## src/rtl/pacman_pkg.sv

```systemverilog
// Shared types, sprite geometry and frame-code mapping for the Pac-Man sprite controller.
// Optional build macro consumed elsewhere: PAC_STOP_CLOSED_EN.
package pacman_pkg;

    localparam int unsigned SPR_SIZE          = 13;
    localparam int unsigned SPR_ROWS_PER_CODE = 13;

    typedef enum logic [1:0] {
        CLOSED  = 2'd0,
        HALF    = 2'd1,
        FULL    = 2'd2,
        HALF_BK = 2'd3
    } anim_state_t;

    typedef logic [1:0] dir_t;

    localparam dir_t DIR_UP    = 2'd0;
    localparam dir_t DIR_RIGHT = 2'd1;
    localparam dir_t DIR_DOWN  = 2'd2;
    localparam dir_t DIR_LEFT  = 2'd3;

    // Each direction owns a half-open/full-open pair of codes after the shared closed code 0.
    function automatic logic [3:0] frame_code(anim_state_t s, dir_t d);
        logic [3:0] base;
        logic [3:0] code;
        base = {1'b0, d, 1'b0};
        code = '0;
        case (s)
            CLOSED:        code = '0;
            HALF, HALF_BK: code = base + 4'd1;
            FULL:          code = base + 4'd2;
            default:       code = '0;
        endcase
        return code;
    endfunction

endpackage

```

## src/rtl/pac_sprite_ctrl_if.sv

```systemverilog
// Video-side bus of the sprite controller: scan position, sprite control, ROM port and pixel outputs.
interface pac_sprite_ctrl_if;
    import pacman_pkg::*;

    logic        VGA_VS;
    logic [9:0]  DrawX;
    logic [9:0]  DrawY;
    logic [9:0]  pac_x;
    logic [9:0]  pac_y;
    dir_t        pac_dir;
    logic        pac_moving;
    logic [6:0]  rom_addr;
    logic [12:0] rom_data;
    logic        pac_pixel;
    logic [3:0]  anim_code;

    modport slave (
        input  VGA_VS, DrawX, DrawY, pac_x, pac_y, pac_dir, pac_moving, rom_data,
        output rom_addr, pac_pixel, anim_code
    );

    modport master (
        output VGA_VS, DrawX, DrawY, pac_x, pac_y, pac_dir, pac_moving, rom_data,
        input  rom_addr, pac_pixel, anim_code
    );

endinterface

```

## src/rtl/pac_anim_fsm.sv

```systemverilog
// Mouth animation: VS falling-edge tick, frame divider, CLOSED/HALF/FULL/HALF_BK cycle, code output.
// With PAC_STOP_CLOSED_EN defined, a stopped tick snaps the mouth back to CLOSED.
module pac_anim_fsm
    import pacman_pkg::*;
#(
    parameter int unsigned ANIM_DIV = 4
) (
    input  logic       clk_i,
    input  logic       rst_i,
    input  logic       vs_i,
    input  dir_t       dir_i,
    input  logic       moving_i,
    output logic [3:0] code_o
);

    localparam logic [3:0] DIV_LAST = 4'(ANIM_DIV - 1);

    logic        vs_q;
    logic        tick;
    logic [3:0]  div_cnt_q, div_cnt_d;
    anim_state_t state_q, state_d;
    dir_t        dir_q, dir_d;
    logic [3:0]  code_q, code_d;

    assign tick = vs_q & ~vs_i;

    always_comb begin
        state_d   = state_q;
        dir_d     = dir_q;
        div_cnt_d = div_cnt_q;
        if (tick) begin
            dir_d = dir_i;
            if (moving_i) begin
                if (div_cnt_q == DIV_LAST) begin
                    div_cnt_d = '0;
                    unique case (state_q)
                        CLOSED:  state_d = HALF;
                        HALF:    state_d = FULL;
                        FULL:    state_d = HALF_BK;
                        HALF_BK: state_d = CLOSED;
                    endcase
                end else begin
                    div_cnt_d = div_cnt_q + 4'd1;
                end
            end else begin
                div_cnt_d = '0;
`ifdef PAC_STOP_CLOSED_EN
                state_d = CLOSED;
`else
                state_d = state_q;
`endif
            end
        end
        // Code follows the next-state values so it is visible the cycle after the tick.
        code_d = frame_code(state_d, dir_d);
    end

    always_ff @(posedge clk_i or posedge rst_i) begin
        if (rst_i) begin
            vs_q      <= 1'b1;
            div_cnt_q <= '0;
            state_q   <= CLOSED;
            dir_q     <= DIR_UP;
            code_q    <= '0;
        end else begin
            vs_q      <= vs_i;
            div_cnt_q <= div_cnt_d;
            state_q   <= state_d;
            dir_q     <= dir_d;
            code_q    <= code_d;
        end
    end

    assign code_o = code_q;

endmodule

```

## src/rtl/pac_sprite_ctrl.sv

```systemverilog
// Pac-Man sprite sequencer: hit test, ROM row addressing and registered opaque-pixel flag (2-cycle latency).
// Optional build macro PAC_STOP_CLOSED_EN is handled inside pac_anim_fsm.
module pac_sprite_ctrl
    import pacman_pkg::*;
#(
    parameter int unsigned ANIM_DIV = 4
) (
    input logic              Clk,
    input logic              Reset,
    pac_sprite_ctrl_if.slave bus
);

    logic [3:0]  code;
    logic [10:0] x_ext, y_ext, px_ext, py_ext;
    logic        hit;
    logic [3:0]  row, col;
    logic [6:0]  rom_addr_q, rom_addr_d;
    logic [3:0]  col_q, col_d;
    logic        hit_q;
    logic        pix_q, pix_d;
    logic [15:0] rom_ext;
    logic [3:0]  bit_idx;

    pac_anim_fsm #(
        .ANIM_DIV (ANIM_DIV)
    ) u_anim (
        .clk_i    (Clk),
        .rst_i    (Reset),
        .vs_i     (bus.VGA_VS),
        .dir_i    (bus.pac_dir),
        .moving_i (bus.pac_moving),
        .code_o   (code)
    );

    // 11-bit compare so a sprite near column 639 never wraps back to column 0.
    assign x_ext  = {1'b0, bus.DrawX};
    assign y_ext  = {1'b0, bus.DrawY};
    assign px_ext = {1'b0, bus.pac_x};
    assign py_ext = {1'b0, bus.pac_y};

    assign hit = (x_ext >= px_ext) && (x_ext < px_ext + 11'(SPR_SIZE)) &&
                 (y_ext >= py_ext) && (y_ext < py_ext + 11'(SPR_SIZE));

    assign row = 4'(bus.DrawY - bus.pac_y);
    assign col = 4'(bus.DrawX - bus.pac_x);

    always_comb begin
        rom_addr_d = '0;
        col_d      = '0;
        if (hit) begin
            rom_addr_d = ({3'b000, code} * 7'(SPR_ROWS_PER_CODE)) + {3'b000, row};
            col_d      = col;
        end
    end

    assign rom_ext = {3'b000, bus.rom_data};
    assign bit_idx = 4'(SPR_SIZE - 1) - col_q;
    assign pix_d   = hit_q & rom_ext[bit_idx];

    always_ff @(posedge Clk or posedge Reset) begin
        if (Reset) begin
            rom_addr_q <= '0;
            col_q      <= '0;
            hit_q      <= 1'b0;
            pix_q      <= 1'b0;
        end else begin
            rom_addr_q <= rom_addr_d;
            col_q      <= col_d;
            hit_q      <= hit;
            pix_q      <= pix_d;
        end
    end

    assign bus.rom_addr  = rom_addr_q;
    assign bus.pac_pixel = pix_q;
    assign bus.anim_code = code;

endmodule

```

## src/flat_wrapper.sv

```systemverilog
// flat-port wrapper written by rule: the top's interface ports become plain ports
module pac_sprite_ctrl_flat import pacman_pkg::*;
#(
    parameter int unsigned ANIM_DIV = 4
)
  (Clk, Reset, bus_VGA_VS, bus_DrawX, bus_DrawY, bus_pac_x, bus_pac_y, bus_pac_dir, bus_pac_moving, bus_rom_data, bus_rom_addr, bus_pac_pixel, bus_anim_code);
  pac_sprite_ctrl_if bus_i ();
  input logic Clk;
  input logic Reset;
  input wire logic [$bits(bus_i.VGA_VS)-1:0] bus_VGA_VS;
  input wire logic [$bits(bus_i.DrawX)-1:0] bus_DrawX;
  input wire logic [$bits(bus_i.DrawY)-1:0] bus_DrawY;
  input wire logic [$bits(bus_i.pac_x)-1:0] bus_pac_x;
  input wire logic [$bits(bus_i.pac_y)-1:0] bus_pac_y;
  input wire logic [$bits(bus_i.pac_dir)-1:0] bus_pac_dir;
  input wire logic [$bits(bus_i.pac_moving)-1:0] bus_pac_moving;
  input wire logic [$bits(bus_i.rom_data)-1:0] bus_rom_data;
  output wire logic [$bits(bus_i.rom_addr)-1:0] bus_rom_addr;
  output wire logic [$bits(bus_i.pac_pixel)-1:0] bus_pac_pixel;
  output wire logic [$bits(bus_i.anim_code)-1:0] bus_anim_code;
  assign bus_i.VGA_VS = bus_VGA_VS;
  assign bus_i.DrawX = bus_DrawX;
  assign bus_i.DrawY = bus_DrawY;
  assign bus_i.pac_x = bus_pac_x;
  assign bus_i.pac_y = bus_pac_y;
  assign bus_i.pac_dir = bus_pac_dir;
  assign bus_i.pac_moving = bus_pac_moving;
  assign bus_i.rom_data = bus_rom_data;
  assign bus_rom_addr = bus_i.rom_addr;
  assign bus_pac_pixel = bus_i.pac_pixel;
  assign bus_anim_code = bus_i.anim_code;
  pac_sprite_ctrl #(.ANIM_DIV(ANIM_DIV)) u_core (.Clk(Clk), .Reset(Reset), .bus(bus_i));
endmodule
```

## config.mk

```make
export PLATFORM = ihp-sg13g2
export DESIGN_NAME = pac_sprite_ctrl_flat
export DESIGN_NICKNAME = d
export VERILOG_FILES = /design/src/rtl/pacman_pkg.sv /design/src/rtl/pac_sprite_ctrl_if.sv /design/src/rtl/pac_anim_fsm.sv /design/src/rtl/pac_sprite_ctrl.sv /design/src/flat_wrapper.sv
export SDC_FILE = /design/constraint.sdc
export NUM_CORES = 1
export LEC_CHECK = 0
export BUFFER_PORTS_ARGS = -buffer_cell sg13g2_buf_2
export CELL_PAD_IN_SITES_DETAIL_PLACEMENT = 1
export CELL_PAD_IN_SITES_GLOBAL_PLACEMENT = 2
export CORE_ASPECT_RATIO = 1.25
export CORE_MARGIN = 20
export CORE_UTILIZATION = 31
export CTS_BUF_LIST = sg13g2_buf_4
export DETAILED_ROUTE_END_ITERATION = 10
export PLACE_DENSITY_LB_ADDON = 0.1
export SLEW_MARGIN = 20
export SYNTH_ARGS = -nofsm -noshare
export SYNTH_HDL_FRONTEND = slang
export SYNTH_SLANG_ARGS = --single-unit
```

## constraint.sdc

```tcl
create_clock -name Clk -period 1.2 [get_ports Clk]
set_input_delay 0.06 -clock Clk [delete_from_list [all_inputs] [get_ports Clk]]
set_output_delay 0.06 -clock Clk [all_outputs]
set_load 0.05 [all_outputs]
```

* Word level (Yosys, flattened, before mapping)
Cells that the tools add are included.
Cells by class: $add $sub $neg 9, equal/unequal tests 7, $lt $le $gt $ge 5, reduce and logical (&&, ||, !) cells 6, multiply operators 1, multiplexer cells 12, bitwise logic cells 3
Operators by type and width (count):
- $add A10 B4 Y11 const B | 2
- $lt A10 B11 Y1 | 2
- $ge A10 B10 Y1 | 2
- $mux W4 | 3
- $pmux W4 S3 | 1
- $eq A2 B2 Y1 const B | 4
- $mux W2 | 4
- $pmux W2 S4 | 1
- $sub A4 B4 Y4 | 2
- $add A7 B4 Y7 | 1
- $mul A4 B4 Y7 const B | 1
- $mux W7 | 1
- $lt A4 B5 Y1 const B | 1
- $add A3 B1 Y4 const B | 1
- $add A3 B2 Y4 const B | 1
- $add A4 B1 Y4 const B | 1
- $bmux W1 S4 | 1
- $eq A2 B1 Y1 const B | 2
- $eq A4 B2 Y1 const B | 1
- $logic_not A2 Y1 | 2
- $sub A4 B4 Y4 const A | 1
- $logic_and A1 B1 Y1 | 3
- $and A1 B1 Y1 | 2
- $reduce_or A2 Y1 | 1
- other kinds (2) | 2
Storage, ports and cells: bits in registers 26, word-level logic and storage cells 52, output and inout bits 12

* Longest topological paths before layout
Gate-level depths: netlist of run 1.
depth after elaboration 8, depth in mapped cells 11, gate-level depth less buffers 8

* Modules after synthesis
A second synthesis of run 1 with hierarchy kept.
Second synthesis, totals: cells, all modules 394, area, all modules 4963.9 µm²
By module, submodules not included:
- pac_sprite_ctrl | area an instance 3837.2 µm², instances 1, seq. area each 636.9 µm², cells each 330
- pac_anim_fsm | area an instance 1126.7 µm², instances 1, seq. area each 587.9 µm², cells each 64

* Worst setup path after synthesis of run 1
OpenSTA, ideal clock, no wires.
path kind register -> register, start point register u_core.u_anim.code_q[2], in the netlist u_core.u_anim.code_o[2], end point register u_core.rom_addr_q[4], in the netlist u_core.bus.rom_addr[4], data required time 1.062 ns, path slack -0.341 ns, clock period less this slack 1.541 ns, arrival 1.403 ns, cell stages (with the launch flop) 10, library setup time 0.138 ns, cell sequence dfrbpq_1 > buf_1 > nor2b_2 > nand2b_2 > nor3_2 > a21oi_2 > nand2b_2 > nor4_1 > nor3_1 > a221oi_1
Between the ends: longest elaborated chain between the ends 3
Ends and longest elaborated chain:
- from (decl) | line pac_anim_fsm.sv:23 | logic [3:0] code_q, code_d;
- from (signal assigned) | line pac_anim_fsm.sv:70 | code_q <= code_d;
- $mul A4 B4 Y7 | line pac_sprite_ctrl.sv:51 | rom_addr_d = ({3'b000, code} * 7'(SPR_ROWS_PER_CODE)) + {3'b000, row};
- $add A7 B4 Y7 | line pac_sprite_ctrl.sv:51
- $mux W7 | line pac_sprite_ctrl.sv:50 | if (hit) begin
- via u_core.rom_addr_d[4] | line pac_sprite_ctrl.sv:17 | logic [6:0] rom_addr_q, rom_addr_d;
- to (signal assigned) | line pac_sprite_ctrl.sv:67 | rom_addr_q <= rom_addr_d;
- to (decl) | line pac_sprite_ctrl.sv:17
The timed path passes the listed nets, and every way through them passes these cells. A chain may end at the register's enable or synchronous reset.

* Worst setup path in the final report of run 1
start point register u_core.u_anim.code_q[1], in the netlist u_core.u_anim.code_o[1], end point register u_core.rom_addr_q[4], in the netlist u_core.bus.rom_addr[4]
Same word-level chain as after synthesis.

==> reports/qor.yml, run 1 <==
routing:
  ant_nets: 0
  viasPerCell: 5.47
  routed_wl_mm: 13.6
  wl_per_cell_microns: 21.5
  post-route-drc-count: 0
  drt_pass1_iterations: 4
  dr_total_vias: 3443
  drtIter0Drc: 106
power:
  fin_total_pwr_mw: 3.42
  power_density_nw_per_um2: 479
  p_leak_nw: 532
  peakVddDrop_mv: 8.69
synth:
  ys_seq_area_share_pct: 23.5
  postSynthCellCount: 420
  synth_area_leaders: "dfrbpq_1 (24%), o21ai_1 (8.2%), a21oi_1 (5.6%)"
  synthTopCellsByCount: "o21ai_1 (47), nor2_1 (35), a21oi_1 (32), inv_1 (32), nand2b_1 (31)"
  syn_area_per_cell_sq_um: 12.4
  synth-seq-cells: 25
  synth_warnings: 1
  synth_cell_type_count: 37
  yosysTopAreaCell: "dfrbpq_1"
  synthFlopType: "dfrbpq_1"
  synth_nets: 479
  synth_most_common_cell: "o21ai_1"
  synth_top_area_share_pct: 23.5
  netlist_area_sq_um: 5200
cells_and_area:
  area_growth_pct: 37.0
  seqCellArea_sq_um: 1230
  fin_util_pct: 44.0
  antenna_cells: 0
  fin_nets: 688
  layout-drive-gt1-share_pct: 23.2
  multi_input_area_sq_um: 3620
  n_fill_cell: 1291
timing:
  drv_slew: 0
  fmax_mhz: 698
  fin_crit_ns: 1.43
  hold_viol_final: 0
  drv_fanout: 0
  worst_pin_slew_ns: 0.293
  setup_viol_count_final: 11
  slew_headroom_pct: 88.3
  worst_slack_ns: -0.233
  rsz0062_at_grt: "true"
  skew_ns: 0.00221
  fin_crit_sh_pct: 119
cts:
  h-tree-depth: 2
  root_buffer: "buf_4"
  cts_buffer_depth: 2
  cts_tree: "done"
  cts.clk_slew.worst_paths_ns: 0.04
  clkSinkCount: 25
  clk_latency_ns: 0.19
  numCtsBuffers: 5
hold_path:
  hp-class: "in2reg"
worst_setup_path:
  end_kind: "register"
  crit_type: "reg2reg"
  worstSetupStartpointType: "register"
  required_ns: 1.25
  cp.arrival_ns: 1.48
  critPathMaxFanout: 4
die:
  core_area_sq_um: 16200
  initial_core_util_pct: 32.2
  nWellTaps: 0
  die-area_sq_um: 28800
  io_pins: 71
  fp.dieH_microns: 185
  die_w_microns: 156
  rows: 37
placement:
  dp_hpwl_mm: 11.6
  place_congestion: 0.495
  numPortBuffers: 70
grt:
  grt_max_degree: 9
  grt_pass1_wl_mm: 22.0
  overflow: 0
  grt_pass1_vias: 3624
  antenna_found_initial: 0
  grt_usage_pct: 6.39
run_status:
  violations: "setup timing"
  status: "finished, violations left"
run:
  cap_violations: 0
==> through the flow <==
stage | setup TNS [ns] | setup WS (ns) | instances | cell area, sq um | hold slack [ns]
2_1_floorplan | -0.361 | -0.166 | 420 | 5350 | 0.111
6_report | -0.846 | -0.233 | 630 | 7130 | 0.0899
3_3_place_gp | -2.99 | -0.274 | 607 | 6640 | 0.190
5_1_grt | -1.94 | -0.315 | 630 | 7130 | 0.0847
3_5_place_dp | -3.58 | -0.400 | 607 | 6640 | 0.192
4_1_cts | -0.882 | -0.209 | 624 | 7010 | 0.0786
==> area by class of cell <==
| cell class | count | area share, % |
|---|---|---|
| clock buffers | 5 | 1.02 |
| clock inverters | 3 | 0.229 |
| inverters | 33 | 2.67 |
| multi-input cells | 336 | 50.9 |
| flip-flops and latches | 25 | 17.3 |
| repair buffers | 228 | 28.0 |
==> routing by layer <==
layer,global-route usage [%],wire length (microns),vias to the layer above
Metal1,-,-,1897
Metal2,18.4,8440,1524
Metal3,8.38,5010,22
Metal4,0,121,0
Metal5,0,0,-
==> state kept, by name, summed over array words and instances, names as in the netlist <==
name and count:
u_core.bus.rom_addr 7, u_core.u_anim.state_q 1, u_core.u_anim.vs_q 1, u_core.col_q 4, u_core.u_anim.dir_q 2, u_core.hit_q 1
u_core.bus.pac_pixel 1, u_core.u_anim.code_o 4, u_core.u_anim.div_cnt_q 4
==> worst max-delay path, stage by stage (launching register included) <==
cell and delay, ns:
dfrbpq_2 0.22, buf_8 0.09, o21ai_1 0.11, a21o_1 0.16, buf_2 0.09, a21oi_2 0.06, nand2b_2 0.15, a221oi_1 0.17
a221oi_1 0.07, a221oi_1 0.17
==> power breakdown <==
| part | internal [mW] | switching (mW) |
|---|---|---|
| combinational | 0.820 | 0.953 |
| sequential | 1.25 | 0.0585 |
| clock | 0.161 | 0.172 |
| total | 2.23 | 1.18 |
==> layout by cell type (no fill, tap or decap), drive strengths merged <==
cell type      n
buf          232
o21ai         47
a21oi         37
inv           36
nor2          35
nand2b        34
nand2         29
dfrbpq        25
nor2b         20
xnor2         19
a221oi        16
nand3         15
nor3          15
a21o          14
mux2           8
and2           7
nand4          6
xor2           6
nor4           6
a22oi          5
or3            4
or2            4
nand3b         3
and4           2
and3           2
mux4           2
dlygate4sd3    1
==> repair_timing <==
| action | CTS | global route |
|---|---|---|
| hold buffers | 1 | 0 |
| gates resized for setup | 31 | 11 |
| endpoints found under the setup margin | 14 | 16 |
| setup buffers | 10 | 6 |
| hold endpoints to repair | 1 | 0 |
| pin swaps | 26 | 16 |
==> final timing paths <==
path | from | endpoint | slack (ns) | depth (start not counted)
setup / recovery | u_core.u_anim.code_o[1] | u_core.bus.rom_addr[4] | -0.23 | 9
hold / removal | bus_pac_moving | u_core.u_anim.div_cnt_q[1] | 0.09 | 3
setup reg to reg | u_core.u_anim.code_o[1] | u_core.bus.rom_addr[4] | -0.23 | 9
hold reg to reg | u_core.hit_q | u_core.bus.pac_pixel | 0.27 | 1
max in group asynchronous | Reset | u_core.u_anim.div_cnt_q[3] | 0.73 | 3
min in group asynchronous | Reset | u_core.u_anim.vs_q | 0.24 | 2
==> cells by family after synthesis <==
family                 Yosys count  synth area share, %
AO/OA/AOI/OAI                  119                 24.1
flip-flops                      25                 23.5
AND/OR/NAND/NOR                182                 31.5
multiplexers                    10                 4.29
buffers and inverters           59                 9.63
XOR/XNOR                        25                 6.98
No activity file was read; power rests on OpenSTA's default activity.
==> run 2: changes to the inputs <==
--- a/config.mk
+++ b/config.mk
@@ -5,12 +5,13 @@
 export SDC_FILE = /design/constraint.sdc
 export NUM_CORES = 1
 export LEC_CHECK = 0
+export ABC_AREA = 1
 export BUFFER_PORTS_ARGS = -buffer_cell sg13g2_buf_2
 export CELL_PAD_IN_SITES_DETAIL_PLACEMENT = 1
 export CELL_PAD_IN_SITES_GLOBAL_PLACEMENT = 2
 export CORE_ASPECT_RATIO = 1.25
 export CORE_MARGIN = 20
-export CORE_UTILIZATION = 31
+export CORE_UTILIZATION = 28
 export CTS_BUF_LIST = sg13g2_buf_4
 export DETAILED_ROUTE_END_ITERATION = 10
 export PLACE_DENSITY_LB_ADDON = 0.1
==> reports/qor.yml, run 2 <==
timing:
  setup_viol_count_final: 5  # was 11
  final.setup.tns_ns: -0.539  # was -0.846 ns
  drv_slew: 0  # unchanged
  worst_slack_ns: -0.183  # was -0.233 ns
  fmax_mhz: 723  # was 698 MHz
  fin_crit_ns: 1.38  # was 1.43 ns
  fin_crit_sh_pct: 115  # was 119%
  hold_viol_final: 0  # unchanged
  drv_fanout: 0  # unchanged
  worst_pin_slew_ns: 0.218  # was 0.293 ns
  slew_headroom_pct: 91.3  # was 88.3%
  skew_ns: 0.00520  # was 0.00221 ns
  rsz0062_at_grt: "true"  # unchanged
grt:
  overflow: 0  # unchanged
  grt_max_degree: 9  # unchanged
  grt_usage_pct: 5.27  # was 6.39%
  grt_pass1_vias: 2882  # was 3624
  antenna_found_initial: 0  # unchanged
  grt_pass1_wl_mm: 16.4  # was 22.0 mm
cells_and_area:
  layout_common_cells: "buf_1 (107), buf_2 (73), inv_1 (57), nand2_1 (55), nor2_1 (33)"  # was buf_1 (132), buf_2 (86), o21ai_1 (47), inv_1 (34), nand2b_1 (31)
  largest_reg_flops: 7  # unchanged
  area_growth_pct: 45.5  # was 37.0%
  layout-drive-gt1-share_pct: 27.5  # was 23.2%
  mostFrequentLayoutCell: "buf_1"  # unchanged
  antenna_cells: 0  # unchanged
  final_cells: 560  # was 630
  n_fill_cell: 1150  # was 1291
  fin_nets: 618  # was 688
run:
  cap_violations: 0  # unchanged
die:
  initial_core_util_pct: 28.9  # was 32.2%
  rows: 35  # was 37
  die_w_microns: 149  # was 156 microns
  core_area_sq_um: 14300  # was 16200 sq um
  fp.dieH_microns: 176  # was 185 microns
  io_pins: 71  # unchanged
  nWellTaps: 0  # unchanged
  die-area_sq_um: 26100  # was 28800 sq um
placement:
  numPortBuffers: 70  # unchanged
  pre_cts_slack_ns: -0.306  # was -0.400 ns
  placedCellCount: 538  # was 607
  dp_hpwl_mm: 8.91  # was 11.6 mm
  place_congestion: 0.520  # was 0.495
synth:
  postSynthCellCount: 367  # was 420
  netlist_area_sq_um: 4130  # was 5200 sq um
  synth_cell_type_count: 27  # was 37
  synth_top_area_share_pct: 29.7  # was 23.5%
  synth_nets: 426  # was 479
  synth_most_common_cell: "nand2_1"  # was o21ai_1
  synth_warnings: 1  # unchanged
  syn_area_per_cell_sq_um: 11.2  # was 12.4 sq um
  synth-seq-cells: 25  # unchanged
  yosysTopAreaCell: "dfrbpq_1"  # unchanged
  synthTopCellsByCount: "nand2_1 (77), inv_1 (62), nor2_1 (40)"  # was o21ai_1 (47), nor2_1 (35), a21oi_1 (32), inv_1 (32), nand2b_1 (31)
  ys_seq_area_share_pct: 29.7  # was 23.5%
  synth_area_leaders: "dfrbpq_1 (30%), nand2_1 (14%), inv_1 (8.2%)"  # was dfrbpq_1 (24%), o21ai_1 (8.2%), a21oi_1 (5.6%)
  synthFlopType: "dfrbpq_1"  # unchanged
routing:
  drtIter0Drc: 88  # was 106
  post-route-drc-count: 0  # unchanged
  ant_nets: 0  # unchanged
  routed_wl_mm: 10.1  # was 13.6 mm
  wl_per_cell_microns: 18.1  # was 21.5 microns
  dr_total_vias: 2665  # was 3443
  drt_pass1_iterations: 4  # unchanged
  viasPerCell: 4.76  # was 5.47
cts:
  h-tree-depth: 2  # unchanged
  cts.clk_slew.worst_paths_ns: 0.05  # was 0.04 ns
  root_buffer: "buf_4"  # unchanged
  cts_buffer_depth: 2  # unchanged
  clk_latency_ns: 0.20  # was 0.19 ns
  numCtsBuffers: 5  # unchanged
  clkSinkCount: 25  # unchanged
  cts_tree: "done"  # unchanged
hold_path:
  hp-class: "in2reg"  # unchanged
worst_setup_path:
  crit_type: "reg2reg"  # unchanged
  required_ns: 1.28  # was 1.25 ns
  cp.depth: 14  # was 9
  reg2reg_slack_ns: -0.18  # was -0.23 ns
  cpLargestDelayFamily: "simple AND/OR/NAND/NOR gates"  # was compound AO/OA/AOI/OAI gates
  cp-endpoint: "u_core.bus.rom_addr[6]"  # was u_core.bus.rom_addr[4]
  cp.arrival_ns: 1.47  # was 1.48 ns
  crit_path_top_delay_cell: "dfrbpq_2"  # unchanged
  cp_cell_sequence: "buf_1 -> nor2_1 -> nor2_2 -> nand3_1 -> a21oi_1 -> a21oi_1 -> o21ai_1 -> nand2_1 -> nand2_2 -> nand2_2 -> nand2_2 -> nand2_2 -> nand2_2 -> nor2b_2"  # was buf_8 -> o21ai_1 -> a21o_1 -> buf_2 -> a21oi_2 -> nand2b_2 -> a221oi_1 -> a221oi_1 -> a221oi_1
  r2r-start: "u_core.u_anim.code_o[0]"  # was u_core.u_anim.code_o[1]
  critPathMaxFanout: 5  # was 4
  startpoint: "u_core.u_anim.code_o[0]"  # was u_core.u_anim.code_o[1]
  path_buf_inv: 1  # was 2
  rr_worst_depth: 14  # was 9
  worst_path_most_repeated_cell: "nand2_2"  # was a221oi_1
  worstSetupStartpointType: "register"  # unchanged
  end_kind: "register"  # unchanged
  r2r-end: "u_core.bus.rom_addr[6]"  # was u_core.bus.rom_addr[4]
  max_stage_delay_ns: 0.23  # was 0.22 ns
power:
  peakVddDrop_mv: 7.31  # was 8.69 mV
  power_density_nw_per_um2: 587  # was 479 nW/um^2
  fin_total_pwr_mw: 3.53  # was 3.42 mW
  p_leak_nw: 489  # was 532 nW
run_status:
  violations: "setup timing"  # unchanged
  status: "finished, violations left"  # unchanged
==> run 2: timing repair <==
action / 4_1_cts / 5_1_grt
setup endpoints to repair: 14 / 15
setup buffers: 11 / 8
hold endpoints to repair: 1 / 0
resized for setup: 27 / 30
pin swaps: 20 / 33
hold buffers: 1 / 0
==> run 2: cell families after synthesis <==
group / after synthesis / synth area share [%]
simple gates: 186 / 36.9
compound gates: 70 / 16.8
buf+inv: 65 / 9.19
flops: 25 / 29.7
xor+xnor: 21 / 7.39
==> run 2: routing by layer <==
layer,global-route usage (%),vias up,routed length (microns)
Metal3,7.60,10,3980
Metal5,0,-,1
Metal4,0,2,15
Metal1,-,1578,-
Metal2,14.3,1075,6130
==> run 2: final cells by class <==
class                      instances  area, sq um  area share, %
clock inverter                     3         16.3          0.272
clock buffer                       5         72.6           1.21
timing repair buffer             187         1620           27.0
sequential                        25         1230           20.5
inverter                          63          367           6.10
multi-input combinational        277         2700           44.9
==> run 2: how the worst min path moves through the flow <==
stage	from	endpoint	slack, ns	cells past startpoint
floorplan	bus_VGA_VS	u_core.u_anim.vs_q	0.11	1
detailed placement	bus_VGA_VS	u_core.u_anim.vs_q	0.19	2
global placement	bus_VGA_VS	u_core.u_anim.vs_q	0.19	2
CTS	bus_pac_moving	u_core.u_anim.div_cnt_q[0]	0.07	3
global route	bus_rom_data[12]	u_core.bus.pac_pixel	0.08	3
finish	bus_pac_moving	u_core.u_anim.div_cnt_q[0]	0.08	3
==> run 2: worst min-delay path: cells and delay by family <==
kind | cells | cell delay, ns
AOI/OAI and AO/OA | 2 | 0.12
buffers and inverters | 1 | 0.07
==> run 2: power breakdown <==
group	switching [mW]	internal (mW)
combinational	0.989	0.801
sequential	0.0758	1.32
clock	0.176	0.161
total	1.24	2.29
==> run 2: per-stage QoR <==
| stage | utilization, % | instance area, sq um | hold WS (ns) |
|---|---|---|---|
| 6_report | 42.0 | 6000 | 0.0804 |
| 5_1_grt | 42.0 | 6000 | 0.0789 |
| 4_1_cts | 40.8 | 5830 | 0.0659 |
| 3_5_place_dp | 38.6 | 5520 | 0.190 |
| 3_3_place_gp | 38.6 | 5520 | 0.186 |
| 2_1_floorplan | - | 4140 | 0.111 |
==> run 3: changes to the inputs <==
--- a/config.mk
+++ b/config.mk
@@ -15,6 +15,7 @@
 export CTS_BUF_LIST = sg13g2_buf_4
 export DETAILED_ROUTE_END_ITERATION = 10
 export PLACE_DENSITY_LB_ADDON = 0.1
+export RECOVER_POWER = 25
 export SLEW_MARGIN = 20
 export SYNTH_ARGS = -nofsm -noshare
 export SYNTH_HDL_FRONTEND = slang
==> reports/qor.yml, run 3 (synthesized netlist as in run 2, its figures left out) <==
cts:
  clkSinkCount: 25  # unchanged
  numCtsBuffers: 5  # unchanged
  cts_tree: "done"  # unchanged
  clk_latency_ns: 0.20  # about the same
  root_buffer: "buf_4"  # unchanged
  cts.clk_slew.worst_paths_ns: 0.05  # about the same
  cts_buffer_depth: 2  # unchanged
  h-tree-depth: 2  # unchanged
cells_and_area:
  layout-drive-gt1-share_pct: 27.3  # was 27.5%
  fin_nets: 618  # unchanged
  mostFrequentLayoutCell: "buf_1"  # unchanged
  antenna_cells: 0  # unchanged
  layout_common_cells: "buf_1 (108), buf_2 (72), inv_1 (57), nand2_1 (55), nor2_1 (33)"  # was buf_1 (107), buf_2 (73), inv_1 (57), nand2_1 (55), nor2_1 (33)
  largest_reg_flops: 7  # unchanged
  area_growth_pct: 45.5  # about the same
worst_setup_path:
  crit_type: "reg2reg"  # unchanged
  worst_path_most_repeated_cell: "nand2_2"  # unchanged
  cp_cell_sequence: "buf_1 -> nor2_1 -> nor2_2 -> nand3_1 -> a21oi_1 -> a21oi_1 -> o21ai_1 -> nand2_1 -> nand2_2 -> nand2_2 -> nand2_2 -> nand2_2 -> nand2_2 -> nor2b_2"  # unchanged
  crit_path_top_delay_cell: "dfrbpq_2"  # unchanged
  cp.depth: 14  # unchanged
  path_buf_inv: 1  # unchanged
  end_kind: "register"  # unchanged
  cpLargestDelayFamily: "simple AND/OR/NAND/NOR gates"  # unchanged
  rr_worst_depth: 14  # unchanged
  reg2reg_slack_ns: -0.18  # about the same
  worstSetupStartpointType: "register"  # unchanged
  cp.arrival_ns: 1.47  # about the same
  r2r-start: "u_core.u_anim.code_o[0]"  # unchanged
  r2r-end: "u_core.bus.rom_addr[6]"  # unchanged
  max_stage_delay_ns: 0.23  # about the same
  critPathMaxFanout: 5  # unchanged
  required_ns: 1.28  # about the same
hold_path:
  min_path_cells: 3  # unchanged
  min_to: "u_core.u_anim.div_cnt_q[0]"  # unchanged
  min-delay-start: "bus_pac_moving"  # unchanged
  hp-class: "in2reg"  # unchanged
timing:
  skew_ns: 0.00521  # was 0.00520 ns
  fin_crit_sh_pct: 115  # about the same
  worst_slack_ns: -0.183  # about the same
  drv_slew: 0  # unchanged
  fmax_mhz: 723  # about the same
  setup_viol_count_final: 5  # unchanged
  slew_headroom_pct: 91.3  # unchanged
  worst_pin_slew_ns: 0.218  # unchanged
  drv_fanout: 0  # unchanged
  hold_viol_final: 0  # unchanged
  fin_crit_ns: 1.38  # about the same
  rsz0062_at_grt: "true"  # unchanged
grt:
  grt_pass1_vias: 2882  # unchanged
  grt_usage_pct: 5.27  # unchanged
  grt_max_degree: 9  # unchanged
  antenna_found_initial: 0  # unchanged
  grt_pass1_wl_mm: 16.4  # unchanged
  overflow: 0  # unchanged
routing:
  metal2_length_mm: 6.12  # was 6.13 mm
  ant_nets: 0  # unchanged
  viasPerCell: 4.77  # was 4.76
  dr_total_vias: 2669  # was 2665
  routed_wl_mm: 10.1  # unchanged
  metal3_wirelength_mm: 3.99  # was 3.98 mm
  drt_pass1_iterations: 4  # unchanged
  post-route-drc-count: 0  # unchanged
  dr_wl_metal4_microns: 15  # unchanged
  drtIter0Drc: 88  # unchanged
  wl_per_cell_microns: 18.1  # unchanged
placement:
  pre_cts_slack_ns: -0.306  # unchanged
  place_congestion: 0.520  # unchanged
  numPortBuffers: 70  # unchanged
  dp_hpwl_mm: 8.91  # unchanged
die:
  rows: 35  # unchanged
  die-area_sq_um: 26100  # unchanged
  die_w_microns: 149  # unchanged
  io_pins: 71  # unchanged
  fp.dieH_microns: 176  # unchanged
  core_area_sq_um: 14300  # unchanged
  nWellTaps: 0  # unchanged
  initial_core_util_pct: 28.9  # unchanged
power:
  fin_total_pwr_mw: 3.53  # about the same
  peakVddDrop_mv: 8.57  # was 7.31 mV
  p_leak_nw: 489  # about the same
  power_density_nw_per_um2: 588  # was 587 nW/um^2
run_status:
  violations: "setup timing"  # unchanged
  status: "finished, violations left"  # unchanged
run:
  cap_violations: 0  # unchanged
run 3: cell count changes in the layout (fill, tap and decap cells not counted):
cell	previous run	this run
buf_1	107	108
buf_2	73	72
run 3: worst max-delay path by stage:
| stage | start | to | slack (ns) |
|---|---|---|---|
| 5_1_grt | u_core.u_anim.code_o[0] | u_core.bus.rom_addr[6] | -0.35 |
| 3_3_place_gp | u_core.u_anim.code_o[0] | u_core.bus.rom_addr[6] | -0.26 |
| 4_1_cts | u_core.u_anim.code_o[0] | u_core.bus.rom_addr[6] | -0.17 |
| 2_1_floorplan | u_core.u_anim.code_o[1] | u_core.bus.rom_addr[6] | -0.24 |
| 6_report | u_core.u_anim.code_o[0] | u_core.bus.rom_addr[6] | -0.18 |
| 3_5_place_dp | bus_pac_y[1] | u_core.bus.rom_addr[5] | -0.31 |
run 3: stage by stage:
step / utilization [%] / TNS [ns] / hold slack [ns] / cells / area [sq um]
after global placement: 38.6 / -2.57 / 0.186 / 538 / 5520
after detailed placement: 38.6 / -3.36 / 0.190 / 538 / 5520
after global routing: 42.0 / -2.07 / 0.0789 / 560 / 6000
after CTS: 40.8 / -0.616 / 0.0659 / 555 / 5830
after floorplan: - / -0.895 / 0.111 / 367 / 4140
final: 42.0 / -0.539 / 0.0814 / 560 / 6000
run 3: layout make-up:
class                      count  area [sq um]
fill                        1150          8290
multi-input combinational    277          2700
timing repair buffer         187          1620
sequential                    25          1230
inverter                      63           367
clock buffer                   5          72.6
clock inverter                 3          16.3
run 3: worst register-to-register path, stage by stage, from the launching register on:
cell	delay, ns
dfrbpq_2	0.23
buf_1	0.09
nor2_1	0.05
nor2_2	0.12
nand3_1	0.12
a21oi_1	0.12
a21oi_1	0.07
o21ai_1	0.13
nand2_1	0.09
nand2_2	0.05
nand2_2	0.06
nand2_2	0.04
nand2_2	0.05
nand2_2	0.04
nor2b_2	0.02
run 3: routing by layer:
metal | GRT usage (%) | up-vias | part of all wire (%)
Metal5 | 0 | - | 0.0099
Metal4 | 0 | 2 | 0.15
Metal3 | 7.60 | 10 | 39
Metal2 | 14.3 | 1079 | 60
Metal1 | - | 1578 | -
run 3: repair_timing:
item / in CTS / in global routing
hold buffers: 1 / 0
hold endpoints to repair: 1 / 0
resized for setup: 27 / 30
setup endpoints to repair: 14 / 15
pin swaps: 20 / 33
setup buffers: 11 / 8
run 3: power by group:
| group | internal [mW] | switching [mW] |
|---|---|---|
| registers | 1.32 | 0.0758 |
| clock network | 0.161 | 0.176 |
| logic | 0.801 | 0.989 |
